File: src/rtl/uart_tx_arbiter.sv
// Packet-level round-robin arbiter sharing one uart_tx byte port between NUM_REQ requesters.
// Optionally prefixes each packet with a source-ID header byte and force-releases at MAX_LEN beats.
module uart_tx_arbiter #(
    parameter int         NUM_REQ   = 4,
    parameter bit         ID_HEADER = 1'b1,
    parameter logic [7:0] ID_BASE   = 8'h30,
    parameter int         MAX_LEN   = 16
) (
    input  logic                 clk,
    input  logic                 reset,
    input  logic [NUM_REQ-1:0]   req_valid,
    input  logic [8*NUM_REQ-1:0] req_data,
    input  logic [NUM_REQ-1:0]   req_last,
    output logic [NUM_REQ-1:0]   req_ready,
    output logic                 tx_valid,
    output logic [7:0]           tx_data,
    input  logic                 tx_ready,
    output logic [NUM_REQ-1:0]   grant,
    output logic                 busy,
    output logic                 trunc
);

    localparam int IDX_W = (NUM_REQ > 1) ? $clog2(NUM_REQ) : 1;

    typedef enum logic [1:0] {S_IDLE, S_HEADER, S_DATA} state_e;

    state_e             state_q, state_d;
    logic [IDX_W-1:0]   idx_q, idx_d;
    logic [IDX_W-1:0]   ptr_q, ptr_d;
    logic [7:0]         cnt_q, cnt_d;
    logic               trunc_q, trunc_d;
    logic [IDX_W-1:0]   win;
    logic               found;
    logic [IDX_W-1:0]   idx_next;

    // Round-robin search starting at ptr_q; first valid requester wins.
    always_comb begin
        win   = ptr_q;
        found = 1'b0;
        for (int k = 0; k < NUM_REQ; k++) begin
            if (!found && req_valid[(int'(ptr_q) + k) % NUM_REQ]) begin
                win   = IDX_W'((int'(ptr_q) + k) % NUM_REQ);
                found = 1'b1;
            end
        end
    end

    assign idx_next = (idx_q == IDX_W'(NUM_REQ - 1)) ? '0 : idx_q + IDX_W'(1);

    always_comb begin
        state_d   = state_q;
        idx_d     = idx_q;
        ptr_d     = ptr_q;
        cnt_d     = cnt_q;
        trunc_d   = 1'b0;
        tx_valid  = 1'b0;
        tx_data   = '0;
        req_ready = '0;
        unique case (state_q)
            S_IDLE: begin
                if (found) begin
                    idx_d   = win;
                    cnt_d   = '0;
                    state_d = ID_HEADER ? S_HEADER : S_DATA;
                end
            end
            S_HEADER: begin
                tx_valid = 1'b1;
                tx_data  = ID_BASE + 8'(idx_q);
                if (tx_ready) state_d = S_DATA;
            end
            S_DATA: begin
                tx_valid         = req_valid[idx_q];
                tx_data          = req_data[8*idx_q +: 8];
                req_ready[idx_q] = tx_ready;
                if (req_valid[idx_q] && tx_ready) begin
                    cnt_d = cnt_q + 8'd1;
                    // A last beat landing exactly on MAX_LEN is a normal end, not a truncation.
                    if (req_last[idx_q] || cnt_d == 8'(MAX_LEN)) begin
                        state_d = S_IDLE;
                        ptr_d   = idx_next;
                        trunc_d = !req_last[idx_q];
                    end
                end
            end
            default: state_d = S_IDLE;
        endcase
    end

    always_ff @(posedge clk) begin
        if (reset) begin
            state_q <= S_IDLE;
            idx_q   <= '0;
            ptr_q   <= '0;
            cnt_q   <= '0;
            trunc_q <= 1'b0;
        end else begin
            state_q <= state_d;
            idx_q   <= idx_d;
            ptr_q   <= ptr_d;
            cnt_q   <= cnt_d;
            trunc_q <= trunc_d;
        end
    end

    assign busy  = (state_q != S_IDLE);
    assign grant = busy ? (NUM_REQ'(1) << idx_q) : '0;
    assign trunc = trunc_q;

endmodule

File: config.mk
export PLATFORM = asap7
export DESIGN_NAME = uart_tx_arbiter
export DESIGN_NICKNAME = d
export VERILOG_FILES = /design/src/rtl/uart_tx_arbiter.sv
export SDC_FILE = /design/constraint.sdc
export NUM_CORES = 1
export LEC_CHECK = 0
export BUFFER_PORTS_ARGS = -buffer_cell BUFx4_ASAP7_75t_R
export CORE_ASPECT_RATIO = 1.5
export CORE_UTILIZATION = 51
export CORNER = TC
export CTS_CLUSTER_DIAMETER = 25
export DETAILED_ROUTE_END_ITERATION = 6
export MAX_ROUTING_LAYER = M5
export PLACE_DENSITY = 0.86
export SYNTH_ARGS = -nofsm -noshare
export SYNTH_HDL_FRONTEND = slang
export SYNTH_SLANG_ARGS = --single-unit
File: constraint.sdc
# times in ps, capacitances in fF
create_clock -name clk -period 400 [get_ports clk]
set_input_delay 80 -clock clk [delete_from_list [all_inputs] [get_ports clk]]
set_output_delay 80 -clock clk [all_outputs]
set_load 2 [all_outputs]
==> results of run 1 <==
cells in the mapped netlist:
cell	n
NAND2x1	10
AOI221x1	1
AO21x1	25
OR4x1	3
AOI211x1	1
AND4x1	4
AND3x1	7
NAND3x1	1
OR3x1	13
AO32x1	2
OR2x2	9
OA211x2	19
INVx1	18
NOR2x1	5
OR5x1	1
AO22x1	3
XOR2x2	2
AND2x2	22
NOR3x1	1
AO222x2	1
OA21x2	1
OAI21x1	5
DFFHQNx1	15
BUFx6f	4
OA22x2	1
OA31x2	1
AO33x2	1
AOI21x1	2
BUFx2	9
kinds of logic (layout without fill, tap and decap cells):
family / after synthesis / count (layout) / share of synthesized area (%)
AND/OR/NAND/NOR: 76 / 76 / 33.5
flip-flops: 15 / 15 / 21.2
AO/OA/AOI/OAI: 63 / 63 / 33.9
buffers and inverters: 31 / 85 / 9.81
XOR/XNOR: 2 / 2 / 1.55
final timing paths:
kind              startpoint    endpoint  slack (ps)
setup / recovery    idx_q[1]  tx_data[5]          22
setup reg to reg    idx_q[1]    ptr_q[1]          84
hold reg to reg     cnt_q[2]    cnt_q[2]          74
hold / removal         reset    cnt_q[5]          52
layer usage:
layer,up-vias,track usage (%),wire length [um]
M5,0,2.71,15
M2,940,14.7,147
M3,108,16.5,226
M7,-,-,0
M4,24,6.04,63
M6,0,-,0
M1,776,-,-
cell type report:
| class | count | area [um^2] |
|---|---|---|
| Timing Repair Buffer | 63 | 6.46 |
| Clock buffer | 4 | 0.292 |
| Sequential cell | 15 | 4.37 |
| Fill cell | 223 | 11.0 |
| Tap cell | 56 | 1.63 |
| Multi-Input combinational cell | 141 | 14.3 |
| Inverter | 18 | 0.787 |
power breakdown:
group,leakage [nW],switching (W),internal (W),total [W]
clock network,0.273,0.0000145,0.0000102,0.0000247
logic,22.6,0.0000299,0.0000398,0.0000697
registers,3.31,0.00000200,0.0000462,0.0000482
total,26.2,0.0000464,0.0000962,0.000143
state kept, by name, summed over array words and instances, names as in the netlist:
name,flops
trunc,1
ptr_q,2
idx_q,2
cnt_q,8
state_q,2
critical path: cells and delay by family (launching register included):
family          cells  cell delay, ps
flops               1              71
compound gates      3              63
simple gates        2              49
buf+inv             2              65
through the flow:
step / utilization (%) / setup WS, ps
CTS: 71.7 / 21.8
finish: 71.7 / 22.1
floorplan: - / 74.4
global route: 71.7 / 10.3
detailed placement: 70.9 / 73.9
global placement: 70.9 / 76.9
==> flow_summary.yaml, run 1 <==
worst_setup_path:
  crit_top_cell: "AO21x1"
  critPathMaxFanout: 29
  path_class: "register to output port"
  path_cells: "BUFx6f > AND2x2 > AO21x1 > AND2x2 > AO21x1 > AO21x1 > BUFx4"
  arrival_ps: 298
  reg2regPathDepth: 6
  worstSetupStartpointType: "register"
  slowest_stage: "DFFHQNx1"
  cp.required_ps: 320
  max_stage_delay_ps: 71
  end_kind: "output port"
yosys:
  synth_area_um2: 20.7
  syn_nets: 230
  ys_ff_latch: 15
  synth.largest_area_cell: "DFFHQNx1"
  yosys_warnings: 1
  synth_cells: 187
  avgSynthCellArea_um2: 0.110
  synth.area.top_cells: "DFFHQNx1, OA211x2, AO21x1, AND2x2, OR3x1"
  synth_seq_area_share_pct: 21.2
  synth_top_area_share_pct: 21.2
  synth_cell_types: 29
detailed_routing:
  wl_per_cell_um: 1.53
  drcViolationCount: 0
  firstDrtPassIters: 2
  wl_um: 453
  drt-initial-drc-count: 26
  ant_nets: 0
  num_vias: 1848
  viasPerCell: 6.22
timing:
  finalSetupViolCount: 0
  fin_crit_ps: 378
  max_slew_margin_pct: 67.2
  hold_viol_final: 0
  fmax_mhz: 2650
  fin_crit_sh_pct: 94.5
  fin_tns_setup_ps: 0
  fin_hold_ws_ps: 52.1
  maxSlewViolCount: 0
  finClkSkew_ps: 3.37
  rsz0062_at_grt: "no"
  tightest_slew_ps: 105
min_path:
  holdCritPathClass: "primary input to register"
  hold_path_depth: 2
power:
  leakage_nw: 26.2
  max-vdd-ir-drop_v: 0.00246
  finalPower_w: 0.000143
  p_per_area_nw_per_um2: 5130
floorplan:
  dieArea_um2: 70.5
  core_um2: 38.8
  pin_count: 62
  die_h_um: 9.79
  dieWidth_um: 7.20
  rows: 28
  initial_core_util_pct: 53.3
cts:
  clock_sinks: 15
  cts_tree: "done"
  cts_setup_buffers: 0
  clk_transition_reported_paths_ps: 28
  cts_max_level: 1
  clk_path_buf_depth: 2
  cts_repair_resize_count: 0
  holdBufCountCts: 0
  insertion_delay_ps: 43
  cts_root_buf: "BUFx2"
  cts_buffers: 3
final_layout:
  final_common_cell: "BUFx4"
  nets: 285
  diodes: 0
  instances_no_fill: 297
  area_delta_synth_final_pct: 34.6
  final_cell_mix: "BUFx4, AO21x1, AND2x2, OA211x2, INVx1"
  drive_above_1_share_pct: 51.5
  fin_area_um2: 27.8
place:
  dp.cells: 293
  port_buffers: 61
  place_congestion: 0.564
  place_hpwl_um: 379
  dpl_cell_area_um2: 27.5
global_route:
  grt_max_degree: 30
  globalRouteOverflowTotal: 0
  grt_pass1_wl_um: 752
  grt_usage_pct: 10.6
  grt_pass1_vias: 1796
job:
  cap_violations: 0
run_status:
  status: "finished clean"
Power figures use the tool's default switching activity.
==> run 2, diff against run 1 <==
--- a/config.mk
+++ b/config.mk
@@ -6,8 +6,10 @@
 export NUM_CORES = 1
 export LEC_CHECK = 0
 export BUFFER_PORTS_ARGS = -buffer_cell BUFx4_ASAP7_75t_R
+export CELL_PAD_IN_SITES_DETAIL_PLACEMENT = 1
+export CELL_PAD_IN_SITES_GLOBAL_PLACEMENT = 1
 export CORE_ASPECT_RATIO = 1.5
-export CORE_UTILIZATION = 51
+export CORE_UTILIZATION = 37
 export CORNER = TC
 export CTS_CLUSTER_DIAMETER = 25
 export DETAILED_ROUTE_END_ITERATION = 6
==> run 2 against run 1 <==
Effect of this change: clock-buffer cell count stayed put; global-route usage down 1.0 points; critical path depth is 1 lower; final area up 1.5%; power grew 6.6%; largest cell class unchanged; die area is 28% higher; cell count rose by 3.4%; routed wire length grew 16%.
==> flow_summary.yaml, run 2 (synthesized netlist as in run 1, its figures left out) <==
floorplan:
  dieWidth_um: 8.10
  die_h_um: 11.2
  core_um2: 53.9
  pin_count: 62
  dieArea_um2: 90.3
  rows: 33
  initial_core_util_pct: 38.3
timing:
  fin_crit_sh_pct: 92.9
  max_slew_margin_pct: 66.0
  tightest_slew_ps: 109
  rsz0062_at_grt: "no"
  maxSlewViolCount: 0
  fin_crit_ps: 371
  hold_viol_final: 0
  fin_hold_ws_ps: 51.6
  fmax_mhz: 2690
  finalSetupViolCount: 0
  finClkSkew_ps: 4.14
  fin_tns_setup_ps: 0
detailed_routing:
  drcViolationCount: 0
  firstDrtPassIters: 4
  wl_um: 525
  ant_nets: 0
  viasPerCell: 6.16
  drt-initial-drc-count: 58
  wl_per_cell_um: 1.71
  num_vias: 1890
worst_setup_path:
  arrival_ps: 291
  critPathMaxFanout: 17
  max_stage_delay_ps: 67
  worst-path-buf-inv: 2
  cp_top_family: "compound AO/OA/AOI/OAI gates"
  cp.required_ps: 320
  slowest_stage: "DFFHQNx1"
  end_kind: "output port"
  path_class: "register to output port"
  path_cells: "INVx1 > AO21x1 > AND2x2 > AO21x1 > AO21x1 > BUFx4"
  worstSetupStartpointType: "register"
  crit_top_cell: "AO21x1"
place:
  port_buffers: 61
  place_hpwl_um: 442
  place_congestion: 0.551
cts:
  clock_sinks: 15
  clk_path_buf_depth: 2
  cts_tree: "done"
  cts_root_buf: "BUFx2"
  holdBufCountCts: 0
  cts_setup_buffers: 0
  cts_repair_resize_count: 0
  cts_buffers: 3
  clk_transition_reported_paths_ps: 30
  insertion_delay_ps: 44
  cts_max_level: 1
final_layout:
  multiInputGateArea_um2: 14.3
  largest_register: "cnt_q"
  nets: 285
  final_cell_mix: "BUFx4, AO21x1, AND2x2, OA211x2, INVx1"
  area_delta_synth_final_pct: 36.6
  regArea_um2: 4.37
  drive_above_1_share_pct: 51.5
  largest_reg_flops: 8
  diodes: 0
  fill_cells: 423
  final_common_cell: "BUFx4"
power:
  max-vdd-ir-drop_v: 0.00152
  p_per_area_nw_per_um2: 5380
  leakage_nw: 26.4
min_path:
  holdCritPathClass: "primary input to register"
global_route:
  grt_pass1_wl_um: 866
  globalRouteOverflowTotal: 0
  grt_usage_pct: 9.59
  grt_pass1_vias: 1925
  grt_max_degree: 33
job:
  cap_violations: 0
run_status:
  status: "finished clean"
[run 2: worst paths after layout]
check	startpoint	to	slack, ps	cells after the start
max	idx_q[1]	tx_data[4]	29	6
min reg2reg	idx_q[1]	idx_q[1]	70	1
min	reset	cnt_q[0]	52	2
max reg2reg	idx_q[1]	ptr_q[1]	87	6
[run 2: power by group]
part / leakage (nW) / internal, W / switching [W]
combinational: 22.6 / 0.0000398 / 0.0000308
clock: 0.512 / 0.0000182 / 0.0000152
sequential: 3.31 / 0.0000462 / 0.00000187
[run 2: cell type report]
class | instances | area share [%]
well taps | 66 | 6.82
multi-input cells | 141 | 50.5
repair buffers | 63 | 22.9
flip-flops and latches | 15 | 15.5
inverters | 18 | 2.79
clock buffers | 4 | 1.50
[run 2: metal layers]
| metal | wire [um] | vias up | global-route usage, % |
|---|---|---|---|
| M1 | - | 776 | - |
| M2 | 177 | 977 | 13.5 |
| M3 | 271 | 102 | 16.1 |
| M4 | 46 | 35 | 3.14 |
| M5 | 29 | 0 | 2.85 |
| M6 | 0 | 0 | - |
| M7 | 0 | - | - |
[run 2: stage by stage]
stage / cell area [um^2] / util [%] / power (W) / std cells / setup WS [ps]
after floorplan: 20.7 / - / 0.000101 / 187 / 74.4
after global placement: 27.8 / 51.6 / 0.000121 / 303 / 81.8
after detailed placement: 27.8 / 51.6 / 0.000121 / 303 / 80.2
after CTS: 28.2 / 52.4 / 0.000152 / 307 / 28.2
after global routing: 28.2 / 52.4 / 0.000157 / 307 / 16.7
final: 28.2 / 52.4 / 0.000152 / 307 / 28.6
